<file path="src/rtl/sample_player_if.sv">
// Control, sample-memory and status signals of the sample player.
// The DUT uses the slave modport and the controller/memory side uses master.
interface sample_player_if #(
    parameter int unsigned ADDR_W = 8,
    parameter int unsigned DATA_W = 10,
    parameter int unsigned DIV_W  = 16
);
    logic              start;
    logic              stop;
    logic              loop_en;
    logic [DIV_W-1:0]  rate_div;
    logic [ADDR_W-1:0] mem_addr;
    logic [DATA_W-1:0] mem_data;
    logic [DATA_W-1:0] sample_out;
    logic              sample_valid;
    logic              busy;
    logic              done;

    modport master (
        output start, stop, loop_en, rate_div, mem_data,
        input  mem_addr, sample_out, sample_valid, busy, done
    );

    modport slave (
        input  start, stop, loop_en, rate_div, mem_data,
        output mem_addr, sample_out, sample_valid, busy, done
    );
endinterface

</file>
<file path="src/rtl/sample_player.sv">
// Plays NUM_SAMPLES entries from a synchronous sample memory.
// One sample is emitted every max(rate_div,2)+1 clocks, either one-shot or looping.
module sample_player #(
    parameter int unsigned NUM_SAMPLES = 218,
    parameter int unsigned ADDR_W      = 8,
    parameter int unsigned DATA_W      = 10,
    parameter int unsigned DIV_W       = 16
) (
    input logic            clk,
    input logic            rst_n,
    sample_player_if.slave bus
);
    typedef enum logic [1:0] {StIdle, StFetch, StCapture, StWait} state_e;

    localparam logic [ADDR_W-1:0] LastAddr = ADDR_W'(NUM_SAMPLES - 1);
    localparam logic [DIV_W-1:0]  MinDiv   = DIV_W'(2);

    state_e            state_q, state_d;
    logic [ADDR_W-1:0] addr_q, addr_d;
    logic [DIV_W-1:0]  cnt_q, cnt_d, cnt_load;
    logic [DATA_W-1:0] sample_q, sample_d;
    logic              valid_q, valid_d;
    logic              done_q, done_d;

    // Counter reloads with period-1 so the next FETCH lands exactly one period later.
    assign cnt_load = (bus.rate_div < MinDiv) ? MinDiv : bus.rate_div;

    always_comb begin
        state_d  = state_q;
        addr_d   = addr_q;
        cnt_d    = cnt_q;
        sample_d = sample_q;
        valid_d  = 1'b0;
        done_d   = 1'b0;

        if (state_q != StIdle) begin
            cnt_d = cnt_q - DIV_W'(1);
        end

        unique case (state_q)
            StIdle: begin
                if (bus.start && !bus.stop) begin
                    state_d = StFetch;
                    addr_d  = '0;
                    cnt_d   = cnt_load;
                end
            end
            StFetch: state_d = StCapture;
            StCapture: begin
                state_d  = StWait;
                sample_d = bus.mem_data;
                valid_d  = 1'b1;
            end
            StWait: begin
                if (cnt_q == '0) begin
                    if (addr_q < LastAddr) begin
                        state_d = StFetch;
                        addr_d  = addr_q + ADDR_W'(1);
                        cnt_d   = cnt_load;
                    end else if (bus.loop_en) begin
                        state_d = StFetch;
                        addr_d  = '0;
                        cnt_d   = cnt_load;
                    end else begin
                        state_d = StIdle;
                        cnt_d   = '0;
                        done_d  = 1'b1;
                    end
                end
            end
            default: state_d = StIdle;
        endcase

        // Abort overrides every other transition and discards a pending capture.
        if (state_q != StIdle && bus.stop) begin
            state_d  = StIdle;
            addr_d   = addr_q;
            cnt_d    = '0;
            sample_d = sample_q;
            valid_d  = 1'b0;
            done_d   = 1'b0;
        end
    end

    always_ff @(posedge clk or negedge rst_n) begin
        if (!rst_n) begin
            state_q  <= StIdle;
            addr_q   <= '0;
            cnt_q    <= '0;
            sample_q <= '0;
            valid_q  <= 1'b0;
            done_q   <= 1'b0;
        end else begin
            state_q  <= state_d;
            addr_q   <= addr_d;
            cnt_q    <= cnt_d;
            sample_q <= sample_d;
            valid_q  <= valid_d;
            done_q   <= done_d;
        end
    end

    assign bus.mem_addr     = addr_q;
    assign bus.sample_out   = sample_q;
    assign bus.sample_valid = valid_q;
    assign bus.done         = done_q;
    assign bus.busy         = (state_q != StIdle);
endmodule

</file>
<file path="src/flat_wrapper.sv">
// flat-port wrapper written by rule: the top's interface ports become plain ports
module sample_player_flat 
#(
    parameter int unsigned NUM_SAMPLES = 218,
    parameter int unsigned ADDR_W      = 8,
    parameter int unsigned DATA_W      = 10,
    parameter int unsigned DIV_W       = 16
)
  (clk, rst_n, bus_start, bus_stop, bus_loop_en, bus_rate_div, bus_mem_data, bus_mem_addr, bus_sample_out, bus_sample_valid, bus_busy, bus_done);
  sample_player_if #(.ADDR_W(ADDR_W), .DATA_W(DATA_W), .DIV_W(DIV_W)) bus_i ();
  input logic clk;
  input logic rst_n;
  input wire logic [$bits(bus_i.start)-1:0] bus_start;
  input wire logic [$bits(bus_i.stop)-1:0] bus_stop;
  input wire logic [$bits(bus_i.loop_en)-1:0] bus_loop_en;
  input wire logic [$bits(bus_i.rate_div)-1:0] bus_rate_div;
  input wire logic [$bits(bus_i.mem_data)-1:0] bus_mem_data;
  output wire logic [$bits(bus_i.mem_addr)-1:0] bus_mem_addr;
  output wire logic [$bits(bus_i.sample_out)-1:0] bus_sample_out;
  output wire logic [$bits(bus_i.sample_valid)-1:0] bus_sample_valid;
  output wire logic [$bits(bus_i.busy)-1:0] bus_busy;
  output wire logic [$bits(bus_i.done)-1:0] bus_done;
  assign bus_i.start = bus_start;
  assign bus_i.stop = bus_stop;
  assign bus_i.loop_en = bus_loop_en;
  assign bus_i.rate_div = bus_rate_div;
  assign bus_i.mem_data = bus_mem_data;
  assign bus_mem_addr = bus_i.mem_addr;
  assign bus_sample_out = bus_i.sample_out;
  assign bus_sample_valid = bus_i.sample_valid;
  assign bus_busy = bus_i.busy;
  assign bus_done = bus_i.done;
  sample_player #(.NUM_SAMPLES(NUM_SAMPLES), .ADDR_W(ADDR_W), .DATA_W(DATA_W), .DIV_W(DIV_W)) u_core (.clk(clk), .rst_n(rst_n), .bus(bus_i));
endmodule
</file>
<file path="config.mk">
export PLATFORM = ihp-sg13g2
export DESIGN_NAME = sample_player_flat
export DESIGN_NICKNAME = d
export VERILOG_FILES = /design/src/rtl/sample_player_if.sv /design/src/rtl/sample_player.sv /design/src/flat_wrapper.sv
export SDC_FILE = /design/constraint.sdc
export NUM_CORES = 1
export LEC_CHECK = 0
export CAP_MARGIN = 20
export CORE_MARGIN = 24
export CORE_UTILIZATION = 30
export DETAILED_ROUTE_END_ITERATION = 6
export DONT_BUFFER_PORTS = 1
export PLACE_DENSITY_LB_ADDON = 0.25
export SYNTH_ARGS = -nofsm -noshare
export SYNTH_HDL_FRONTEND = slang
export SYNTH_SLANG_ARGS = --single-unit
</file>
<file path="constraint.sdc">
create_clock -name clk -period 3.2 [get_ports clk]
set_clock_uncertainty 0.05 [all_clocks]
set_input_delay 0.16 -clock clk [delete_from_list [all_inputs] [get_ports clk]]
set_output_delay 0.16 -clock clk [all_outputs]
set_load 0.01 [all_outputs]
</file>
; Word-level counts from Yosys, hierarchy flattened
; Cells that the tools add are included.
[word_totals]
register_bits = 38
input_bits = 31
word_cells = 55
[op_classes]
addsub = 2
magnitude_cmp = 2
n_eq_ne = 8
n_mux = 26
bitwise = 1
n_reduce_logical = 10
[ops]
columns = operator, n
row1 = two-way mux 16 bit, 7
row2 = two-way mux 8 bit, 4
row3 = one-hot mux 16 bit (2 select lines), 1
row4 = logical NOT 16 bit, 1
row5 = "< comparator 16 x 2 -> 1 bit, second input constant", 1
row6 = one-hot mux 8 bit (2 select lines), 1
row7 = "subtractor 16 x 1 -> 16 bit, second input constant", 1
row8 = "adder 8 x 1 -> 8 bit, second input constant", 1
row9 = "< comparator 8 bit, second input constant", 1
row10 = two-way mux 1 bit, 8
row11 = two-way mux 2 bit, 4
row12 = one-hot mux 2 bit (4 select lines), 1
row13 = "!= test 3 x 1 -> 1 bit, second input constant", 2
row14 = AND reduction 5 bit, 1
row15 = "equality test 2 bit, second input constant", 2
row16 = "!= test 2 x 1 -> 1 bit, second input constant", 2
row17 = AND reduction 2 bit, 2
row18 = nonzero test 2 bit, 2
row19 = "!= test 3 x 2 -> 1 bit, second input constant", 1
row20 = "equality test 2 x 1 -> 1 bit, second input constant", 1
row21 = logical AND 1 bit, 2
row22 = logical NOT 2 bit, 1
row23 = logical NOT 1 bit, 1
row24 = NOT 1 bit, 1

; Longest topological paths before layout
; Gate-level depths: netlist of the first run.
[depth]
ltp_word = 7
ltp_mapped = 9

; Least setup slack after synthesis of the first run
; Ideal clock, no wire load.
[synth_path]
kind = register to register
startpoint = register u_core.cnt_q[0]
endpoint = register u_core.addr_q[7] (netlist: u_core.bus.mem_addr[7])
setup_ps = 126
arrival_time_ps = 1185
setup_slack_ps = 1839
stages_incl_launch_ff = 8
n_path_buf = 2
synth_period_minus_slack_ps = 1361
cell_sequence = dfrbpq_1 -> nor4_2 -> nand3b_1 -> buf_2 -> nor4_2 -> or2_1 -> buf_8 -> a22oi_1
[synth_between]
elab_chain_len = 3
[synth_rtl]
columns = element, line_no
row1 = "start, declared", sample_player.sv:20  ; logic [DIV_W-1:0] cnt_q, cnt_d, cnt_load;
row2 = "start signal, assigned", sample_player.sv:96  ; cnt_q <= cnt_d;
row3 = logical NOT 16 bit, sample_player.sv:55  ; if (cnt_q == '0) begin
row4 = != test 2 x 1 -> 1 bit (no source line), --
row5 = AND reduction 5 bit (no source line), --
row6 = "end signal, assigned", sample_player.sv:95  ; addr_q <= addr_d;
row7 = "end, declared", sample_player.sv:19  ; logic [ADDR_W-1:0] addr_q, addr_d;
; Every way passes these cells.
; A chain may end at the register's enable or synchronous reset.

; Worst setup path in the final report of the first run
[layout_path]
startpoint = register u_core.cnt_q[0]
endpoint = register u_core.cnt_q[13]
[layout_between]
elab_chain_len = 5
word_cells_on_any_way = 7
cone_classes = 1 x add/sub / 5 x mux / 1 x reduce/logical
[layout_rtl]
columns = element, line_no
row1 = subtractor 16 x 1 -> 16 bit, sample_player.sv:37  ; cnt_d = cnt_q - DIV_W'(1);
row2 = two-way mux 16 bit, sample_player.sv:36  ; if (state_q != StIdle) begin
row3 = "two-way mux 16 bit, on equally long branches", "sample_player.sv:55, sample_player.sv:42"
row4 = one-hot mux 16 bit (2 select lines) (*), sample_player.sv:40  ; unique case (state_q)
row5 = two-way mux 16 bit (*), sample_player.sv:75  ; if (state_q != StIdle && bus.stop) begin
row6 = via u_core.cnt_d[13], sample_player.sv:20
; The timed path passes the listed nets; every way through them passes the cells marked *.

==> results list, run 1 <==
- Quantity of gates resized following cts: 0
* Number of nets with antenna violations after routing: 0
- Maximum single-stage delay on the critical path: 0.45 ns
- Time the worst path needs with I/O delays and setup: between 1.5 and 2 ns
- Final cycle utilization of the critical path: roughly 62%
- Measured along the x axis, the die boundary spans about 160 µm.
- Worst slew margin relative to its limit: roughly 77%
- Buffer and inverter count on the worst path: 1
* Total negative slack for setup checks: 0 ns
* Remaining global-route overflow: 0
* Pins over their fanout limit: 3
* Worst supply voltage drop on vdd: ~4.2 mV
- The final hold violation count was 0.
- Kind of end point of the critical path: flop
- Post-detailed-route via-to-cell ratio: a little under 7
- # H-tree levels: 3
- Most repeated cell in the gate-level netlist after synthesis: o21ai_1
- Full die area: between 20,000 and 30,000 µm²
- For this block, wires on Metal2 add up to ~4300 µm.
* Die extent in y: ~160 µm
- Buffers added to address setup during post-CTS repair amount to 0.
* Area Growth Syn to Fin: 13.6%
- Clock tree synthesis found a total of 38 sinks.
* Area of the mapped netlist: 3770 µm²
* Leak Pwr: between 0.5 and 0.6 µW
* Number of nets in the layout: 293
* Largest driver fanout on the critical path: 8
- Counting every instance in the synthesized netlist gives about 230.
- GPL Wtd Cong: approximately 0.53
- Top-area cell type share of the netlist area: just under 50%
* Most frequent cells after synthesis: 39 x o21ai_1, 38 x dfrbpq_1, 15 x nor3_1
- Setup repair after global routing left no endpoint under its margin.
- For this run, the number of standard cells in the final layout without fillers is approximately 260.
* Number of endpoints failing setup at the final stage: 0
- In this run, post-CTS hold repair placed 14 buffers.
* Fraction of final layout cells sized beyond drive strength 1: 4.20%
- Initial cell density of the core: a little under a third
- After legalization and detailed placement, the total HPWL measured approximately 6000 µm.
- The flow ran to the end, but the final reports show violations.
- Root buffer cell: buf_4
* Pin count of the biggest net entering global routing: 39
* Kind of critical path: reg -> reg
- At the worst endpoint, the required time is 3.26 ns.
- The detailed router placed about 1,800 vias in this run.
* Wire length on Metal4: 161 µm
* Synthesis Warnings: 1
* CTS tree: done
* Metal3 wire length: between 4000 and 5000 µm
- Yosys attributes the largest share of cell area to dfrbpq_1 49%, o21ai_1 9.4%, mux2_1 5.3%.
- DRC marker count from the first detailed-route iteration: 59
* Avg Synthesized Cell Area: approximately 17 µm²
- Boundary pin count: 52
- Reg-to-reg setup timing slack: approximately 1.2 ns
- For this design the ratio of total power to cell area is 333 nW/µm².
- The number of max-slew violations in the final report is 0.
- Crit path max-delay cell type: a221oi_1
- In this run the core area contains 29 standard-cell rows.
- Cell type contributing the most total cell area after synthesis: dfrbpq_1
- Mapped Nets: roughly 260
* Signal arrival time at the worst endpoint: roughly 2.0 ns
- Counting the buffers created by CTS gives 9.
* Maximum buffer depth of the clock tree: 2
* Max-capacitance violation count: 0
* Max Clock Freq: around 500 MHz
* DRC Markers: 0
* Overall track demand over capacity in global routing: between 4 and 5%
- Placed cell count: 224
- CP top delay family: simple AND/OR/NAND/NOR gates
- Clock transition at the registers of the reported paths: approximately 0.04 ns
- In this run the tool buffered the top-level ports with 0 buffer cells.
- Failing checks: max-fanout violations
* Tapcells inserted: 0
- Antenna violations before repair: 0
- The signal on the critical path passes through nor4_2 -> nand3b_1 -> or2_1 -> a221oi_1 -> buf_1 -> o21ai_1.
- The later pin in the worst-skew pair is clocked with a latency of between 0.2 and 0.25 ns.
- DRT Wirelength: 8440 µm
- At the pin with the least slew margin, the transition time is between 0.5 and 0.6 ns.
* Area of the core region: 12,300 µm²
- Number of iterations in the first detailed-routing pass: 4
- The layout has around 800 filler cells.
* Most frequently used flop master after synthesis: dfrbpq_1
- Avg WL per Cell: between 30 and 40 µm
- The netlist uses 27 different library cells.
- STA classifies the critical path startpoint as a flop.
- Global-route wire length before repair: around 12,000 µm
* Flip-flop and latch count after synthesis: 38
- In this run the worst hold path is classified as in -> reg.
- Vias in the first global route: about 1,800
* Ant. Diodes: 0
- Register area share after synthesis: 49.3%
-- final timing paths --
| check | start | cells after the start | end |
|---|---|---|---|
| hold / removal | bus_loop_en | 2 | u_core.bus.done$_DFF_PN0_ |
| min in group asynchronous | rst_n | 1 | u_core.bus.sample_out[3]$_DFFE_PN0P_ |
| setup reg to reg | u_core.cnt_q[0]$_DFF_PN0_ | 6 | u_core.cnt_q[13]$_DFF_PN0_ |
| hold reg to reg | u_core.bus.mem_addr[7]$_DFFE_PN0P_ | 2 | u_core.bus.mem_addr[7]$_DFFE_PN0P_ |
| max in group asynchronous | rst_n | 1 | u_core.cnt_q[2]$_DFF_PN0_ |
| setup / recovery | u_core.cnt_q[0]$_DFF_PN0_ | 6 | u_core.cnt_q[13]$_DFF_PN0_ |
-- registers in the layout, indices dropped and copies added (netlist names) --
signal	cells
u_core.cnt_q	16
u_core.bus.sample_out	10
u_core.bus.mem_addr	8
u_core.state_q	2
u_core.bus.done	1
u_core.bus.sample_valid	1
-- area by class of cell --
type | count | area [µm²] | share of cell area (%)
clock buffer | 9 | 131 | 3.05
sequential | 38 | 1860 | 43.4
multi-input combinational | 165 | 1720 | 40.0
clock inverter | 2 | 10.9 | 0.254
inverter | 14 | 76.2 | 1.78
timing repair buffer | 34 | 492 | 11.5
-- power breakdown --
group          switching (µW)  internal (µW)
Combinational             152            141
Clock                     109            105
Sequential               94.1            826
Total                     355           1070
-- cell families (layout without fill, tap and decap cells) --
logic type      after synthesis  count (layout)  synth area share (%)
xor+xnor                     11              11                  4.23
flops                        38              38                  49.3
simple gates                 83              83                  20.7
buf+inv                      23              59                  5.19
compound gates               60              60                  15.3
mux                          11              11                  5.29
-- per-stage QoR --
stage	utilization (%)	setup WS, ns	area (µm²)	power, µW	hold WS (ns)
2_1_floorplan	-	1.84	3770	1130	0.163
3_3_place_gp	30.2	1.29	3710	1190	0.174
3_5_place_dp	30.2	1.21	3710	1190	0.176
4_1_cts	33.2	1.18	4080	1420	0.00436
5_1_grt	35.0	0.978	4290	1510	0.00341
6_report	35.0	1.21	4290	1430	0.0176
-- cells in the final DEF, fill, tap and decap left out, drive strengths merged --
cell type    count
a21o             1
a21oi            8
a221oi           2
a22oi           10
and2             2
and4             1
buf             16
dfrbpq          38
dlygate4sd3     27
inv             16
mux2            11
nand2            8
nand2b           8
nand3            4
nand3b           1
nand4            3
nor2            12
nor2b           10
nor3            15
nor4            13
o21ai           39
or2              5
or3              1
xnor2            9
xor2             2
-- layer usage --
layer   vias to the layer above  track usage, %  share of wire [%]
Metal1                      909               -                  -
Metal2                      841            10.2                 50
Metal4                        0               0                1.9
Metal5                        -               0                  0
Metal3                       37            7.19                 48
Note: power is estimated with default switching activity, not from simulation.
==> run 2: changes to the inputs <==
clock period = 1.7 ns   (was 3.2 ns; I/O delays follow)
==> run 2 against run 1 <==
- the flow now finishes without violations
- design area grew 3.9%
- count of clock-buffer cells in the layout did not move
- clock power is 89% higher
- total power increased by 92%
- critical path type unchanged
==> results list, run 2 (synthesis gave the netlist of run 1 again) <==
- Run status: finished, final reports clean
* Vias in the first global route: 1,893
- Power comes to ~2700 µW.
* Unrepaired setup endpoints after global routing: no
- The H-tree was split into 3 levels.
- Power spread over the standard cell area amounts to around 610 nW/µm².
- Worst slew margin relative to its limit: between 80% and 90%
* Tightest Hold Check Type: in -> reg
* Area Growth Syn to Fin: 18.1%
- After detailed routing, the number of remaining DRC violations is 0.
- Before CTS, the worst setup slack after placement is ~0.15 ns.
* Clock transition at the registers of the reported paths: roughly 0.04 ns
- Leak Pwr: 0.510 µW
- Full die area: ~26,000 µm²
- Buffers on Ports: 0
* Largest reg by FF count: u_core.cnt_q
* CTS tree: done
- The number of max-fanout violations in the final report was 0.
* Global-route wire length before repair: 13,000 µm
* Fraction of final layout cells sized beyond drive strength 1: ~5.7%
* Total CTS buffers: 9
* Kind of critical path: reg -> reg
- For the pin with the worst max-slew slack, the measured transition is ~0.33 ns.
- Number of endpoints failing setup at the final stage: 0
* Count of standard-cell rows: 29
- The largest single stage delay on the critical path is around 0.24 ns.
- After routing the design area is 4460 µm².
- Number of nets in the layout: 311
* Number of iterations in the first detailed-routing pass: 4
- No sink is reached through more buffers than the 2 on the longest clock path.
- Estimated wirelength of the detail-placed design: 6330 µm
* Initial cell density of the core: between 30% and 40%
- Most frequent cells in the layout: 39 x o21ai_1, 38 x dfrbpq_1, 27 x dlygate4sd3_1
* Crit path max-delay cell type: nand4_1
- Avg WL per Cell: between 30 and 40 µm
- Worst supply voltage drop on vdd: between 10 and 15 mV
- Wires add up to approximately 8700 µm.
* Setup slack of the critical path after layout: ~0.21 ns
- Leading cell type in the layout, fill and taps excluded: o21ai_1
- The final hold violation count was 0.
- Setup slack on the worst reg-to-reg path comes out at 0.21 ns.
* Tapcells inserted: 0
* Pins over their slew limit: 0
- Insertion delay to the later sink of the worst-skew pair: between 0.2 and 0.25 ns
- After the first detailed-routing iteration, the DRC count stood at 112.
* Quantity of gates resized following cts: 0
* Number of sinks driven by the clock tree: 38
- The critical path goes through nor3_1 -> nand4_1 -> nor4_2 -> buf_2 -> buf_2 -> o21ai_1 -> o21ai_1.
- Kind of end point of the critical path: flop
- Post-detailed-route via-to-cell ratio: around 6.6
- CTS placed an instance of buf_4 at the clock tree root.
* Largest driver fanout on the critical path: 8
* Worst EP required: about 1.8 ns
* Max reg flops: 16
- The total area inside the core boundary comes to around 12,000 µm².
- GPL Wtd Cong: around 0.53
* Ant. Diodes: 0
- Placed standard-cell area: between 3000 and 4000 µm²
- The routed layout has around 1,900 vias.
* Overall track demand over capacity in global routing: under 10%
- Entering global routing, the biggest net connects 39 pins.
- Final cycle utilization of the critical path: just under 90%
* Boundary pin count: 52
- Max Clock Freq: between 600 and 700 MHz
* Number of nets with antenna violations after routing: 0
- Antenna violations before repair: 0
- Summed over all failing endpoints, the final setup total negative slack is 0 ns.
- From bottom edge to top edge, the die measures between 150 and 200 µm.
- Time the worst path needs with I/O delays and setup: about 1.5 ns
* Remaining global-route overflow: 0
- Max-capacitance violation count: 0
* Startpoint type of the worst setup path: flop
* Signal arrival time at the worst endpoint: 1.54 ns
* Floorplan die width: roughly 160 µm
==> run 2: cell types whose count changed in the layout (fill, tap and decap cells not counted) <==
cell	change
buf_1	+13
buf_2	+3
buf_8	+2
==> run 2: where the power goes <==
group / total (µW) / switching, µW / internal [µW]
clock: 404 / 207 / 197
sequential: 1730 / 175 / 1560
combinational: 600 / 305 / 295
total: 2740 / 687 / 2050
==> run 2: worst paths after layout <==
kind | from | endpoint | cells after the start
worst max register to register | u_core.cnt_q[11]$_DFF_PN0_ | u_core.cnt_q[1]$_DFF_PN0_ | 7
worst max-delay path | u_core.cnt_q[11]$_DFF_PN0_ | u_core.cnt_q[1]$_DFF_PN0_ | 7
max in group asynchronous | rst_n | u_core.cnt_q[14]$_DFF_PN0_ | 4
worst min-delay path | bus_rate_div[1] | u_core.cnt_q[1]$_DFF_PN0_ | 3
min in group asynchronous | rst_n | u_core.cnt_q[15]$_DFF_PN0_ | 2
worst min register to register | u_core.bus.mem_addr[7]$_DFFE_PN0P_ | u_core.bus.mem_addr[7]$_DFFE_PN0P_ | 2
==> run 2: per-stage QoR <==
| step | hold slack, ns | utilization (%) | std cells |
|---|---|---|---|
| after floorplan | 0.0877 | - | 226 |
| after global placement | 0.0974 | 31.2 | 235 |
| final | 0.0150 | 36.3 | 280 |
| after CTS | 0.00666 | 35.9 | 273 |
| after detailed placement | 0.0986 | 31.2 | 235 |
| after global routing | 0.0134 | 36.3 | 280 |
==> run 2: final cells by class <==
class                           count  area (µm²)
Multi-Input combinational cell    165        1720
Sequential cell                    38        1860
Timing Repair Buffer               52         660
Fill cell                         783        7800
Clock inverter                      2        10.9
Clock buffer                        9         131
Inverter                           14        76.2
==> run 2: critical path, delay by kind of cell (launching register included) <==
kind / cells / cell delay, ns
AND/OR/NAND/NOR: 3 / 0.65
buffers and inverters: 2 / 0.33
flip-flops: 1 / 0.20
AO/OA/AOI/OAI: 2 / 0.13
==> run 2: timing repair <==
action | 4_1_cts | 5_1_grt
setup buffers | 0 | 1
endpoints found under the hold margin | 65 | 0
setup endpoints to repair | 0 | 7
hold buffers | 27 | 0
==> run 2: layer usage <==
layer,vias to the layer above,track usage (%),routed length (µm)
Metal5,-,0,0
Metal4,0,0,199
Metal3,34,7.58,4140
Metal2,878,11.1,4360
Metal1,948,-,-
==> run 3: changes to the inputs <==
CORE_UTILIZATION = 48   (was 30)
==> run 3 against run 2 <==
- sequential share of layout area fell by 0.20 points
- via count fell by 0.54%
- utilization rose by 25 points
- critical path type unchanged
- largest power group unchanged
==> results list, run 3 (synthesis gave the netlist of run 1 again) <==
- Buffers inserted during clock tree synthesis total 9.
* Pint: between 2000 and 2500 µW
- Time the worst path needs with I/O delays and setup: about 1.6 ns
- Antenna violations before repair: 0
- Of the available clock period, the critical path in the final layout requires between 90% and 100%.
* Leading cell type in the layout, fill and taps excluded: o21ai_1
* Avg WL per Cell: approximately 29 µm
- Estimated wirelength of the detail-placed design: ~5700 µm
- The endpoint identified for the worst register-to-register timing path is u_core.cnt_q[12]$_DFF_PN0_.
- For flop-to-flop paths, the worst setup slack is 0.14 ns.
- In this run the power spent charging and discharging nets is approximately 670 µW.
- Die extent in y: 137 µm
- Count of standard-cell rows: 22
* Pins over their slew limit: 0
- The floorplan step set the die width to around 140 µm.
* Number of nets in the layout: 312
- Sequential fraction of design power: between 60 and 70%
- The tree is rooted in a buf_4.
- The count of buffers added on input and output ports is 0.
* Overall track demand over capacity in global routing: under 10%
- The first global-routing pass estimated about 12,000 µm of wire.
- Hold path cells: 3
- Of the cells placed in the final design, the portion with a size suffix greater than 1 is roughly 5.7%.
- Worst slew margin relative to its limit: slightly below 90%
- The final hold violation count came to 0.
- Total negative slack for setup checks: 0 ns
- Clock latency on the worst-skew pair, taken at its later pin, is approximately 0.23 ns.
- Detailed routing inserted a total of roughly 1,900 vias.
- Quantity of gates resized following cts: 0
- GRT busiest layer: Metal2
* Launching point of the worst reg2reg path: u_core.cnt_q[0]$_DFF_PN0_
- Leak Pwr: ~0.21 µW
- Area of the core region: between 7000 and 8000 µm²
- Boundary pin count: 52
* Worst slew pin tran: roughly 0.3 ns
* Most frequent cells in the layout: 39 x o21ai_1, 38 x dfrbpq_1, 28 x dlygate4sd3_1
- DRT Wirelength: 8070 µm
* Hold wc startpoint: bus_rate_div[1]
- Worst supply voltage drop on vdd: just under 4 mV
* Clock group share of total power: ~14%
- Number of endpoints failing setup at the final stage: 0
* Full die area: about 19,000 µm²
* Largest reg by FF count: u_core.cnt_q
- The flow inserted 0 tap cells.
- Including well taps, the total number of placed cells is between 200 and 250.
- The initial utilization of the core area, before any placement, comes to around half.
* Area Growth Syn to Fin: 18.7%
* Worst EP required: between 1.5 and 2 ns
* Signal arrival time at the worst endpoint: ~1.6 ns
- CTS tree: done
- CTS built an H-tree with a depth of 3.
- Number of nets with antenna violations after routing: 0
- Unrepaired setup endpoints after global routing: no
- The min-delay analysis places its worst path in the category in -> reg.
- Number of cells in the finished layout apart from fillers: 281
* Metal3 Use GR: 10.1%
- Of all nets on the critical path, the largest fanout is 8.
- PD cells: 607 nW/µm²
- STA classifies the critical path endpoint as a flop.
- The finished cells cover 4480 µm².
- The number of max-fanout violations in the final report was 0.
* Max reg flops: 16
- For this run, global-route usage on Metal4 was measured as less than 1%.
* Critical path launch point: u_core.cnt_q[0]$_DFF_PN0_
* DRC marker count from the first detailed-route iteration: between 90 and 100
* Number of sinks driven by the clock tree: 38
* Switching part of the total: 24.7%
- Clock transition at the registers of the reported paths: about 0.040 ns
- The path with the worst hold slack has its endpoint at u_core.cnt_q[1]$_DFF_PN0_.
- Multi-input logic area: around 1700 µm²
- Counting cells, the worst reg-to-reg path comes to 7.
- After detailed placement, the total cell area comes to approximately 3800 µm².
* Vias in the first global route: 1,877
- Max Clock Freq: approximately 640 MHz
- Part of the total power dissipated in combinational logic: between 20% and 30%
- STA classifies the critical path startpoint as a flop.
- Ant. Diodes: 0
- Global routing consumed, on the Metal2 layer, around 14% of the routing resources.
- Number of filler cells placed in the layout: 370
* Post-detailed-route via-to-cell ratio: ~6.6
- The flow ran to the end, and the final reports show no timing, DRC or antenna violations.
* Pin count of the biggest net entering global routing: 39
* DRC Markers: 0
- The first TritonRoute pass finished after 4 iterations.
- The tool flagged a number of max-cap violations equal to 0.
* GPL Wtd Cong: approximately 0.51
* Remaining global-route overflow: 0
- The clock passes through at most 2 buffers.
- Kind of critical path: reg -> reg
- Summing all flip-flop and latch instances after layout gives 1860 µm².
[run 3: cell count changes in the layout (fill, tap and decap cells not counted)]
cell           before  now
buf_2               3    2
buf_4               9   10
dlygate4sd3_1      27   28
[run 3: layout make-up]
| class | instances | area share, % |
|---|---|---|
| Multi-Input combinational cell | 165 | 38.3 |
| Timing Repair Buffer | 53 | 15.2 |
| Clock buffer | 9 | 2.92 |
| Sequential cell | 38 | 41.6 |
| Clock inverter | 2 | 0.243 |
| Inverter | 14 | 1.70 |
[run 3: how the worst max path moves through the flow]
stage / endpoint / slack [ns] / depth (start not counted)
floorplan: u_core.bus.mem_addr[7]$_DFFE_PN0P_ / 0.34 / 7
global placement: u_core.cnt_q[5]$_DFF_PN0_ / 0.13 / 7
detailed placement: u_core.cnt_q[12]$_DFF_PN0_ / 0.09 / 6
CTS: u_core.cnt_q[12]$_DFF_PN0_ / 0.08 / 6
global route: u_core.cnt_q[13]$_DFF_PN0_ / 0.008 / 6
finish: u_core.cnt_q[12]$_DFF_PN0_ / 0.14 / 7
[run 3: critical path: stages, from the launching register on]
cell	delay, ns
dfrbpq_1	0.23
nor4_2	0.25
nand3b_1	0.13
buf_4	0.11
or2_1	0.17
a221oi_1	0.17
buf_1	0.22
o21ai_1	0.11
[run 3: per-layer routing]
layer / part of all wire [%] / wire [µm]
Metal5: 0 / 0
Metal4: 3.3 / 263
Metal3: 49 / 3920
Metal2: 48 / 3890
[run 3: power groups by stage]
stage | Combinational, µW | Clock, µW | Sequential (µW)
global route | 661 | 441 | 1760
floorplan | 426 | 0 | 1700
finish | 591 | 395 | 1730
detailed placement | 505 | 0 | 1750
global placement | 501 | 0 | 1750
CTS | 562 | 400 | 1740
[run 3: repair_timing]
item                                    in CTS  in global routing
hold endpoints to repair                    65                  1
hold buffers                                27                  1
endpoints found under the setup margin       0                 14
setup buffers                                0                  2
[run 3: per-stage QoR]
stage               hold slack [ns]  setup slack [ns]  utilization, %  total power [µW]
CTS                         0.00645            0.0786            59.9              2700
global placement             0.0950             0.131            51.9              2250
finish                      0.00533             0.139            61.0              2720
detailed placement            0.101            0.0926            51.9              2250
global route                 0.0122           0.00757            61.0              2860
floorplan                    0.0877             0.339               -              2120
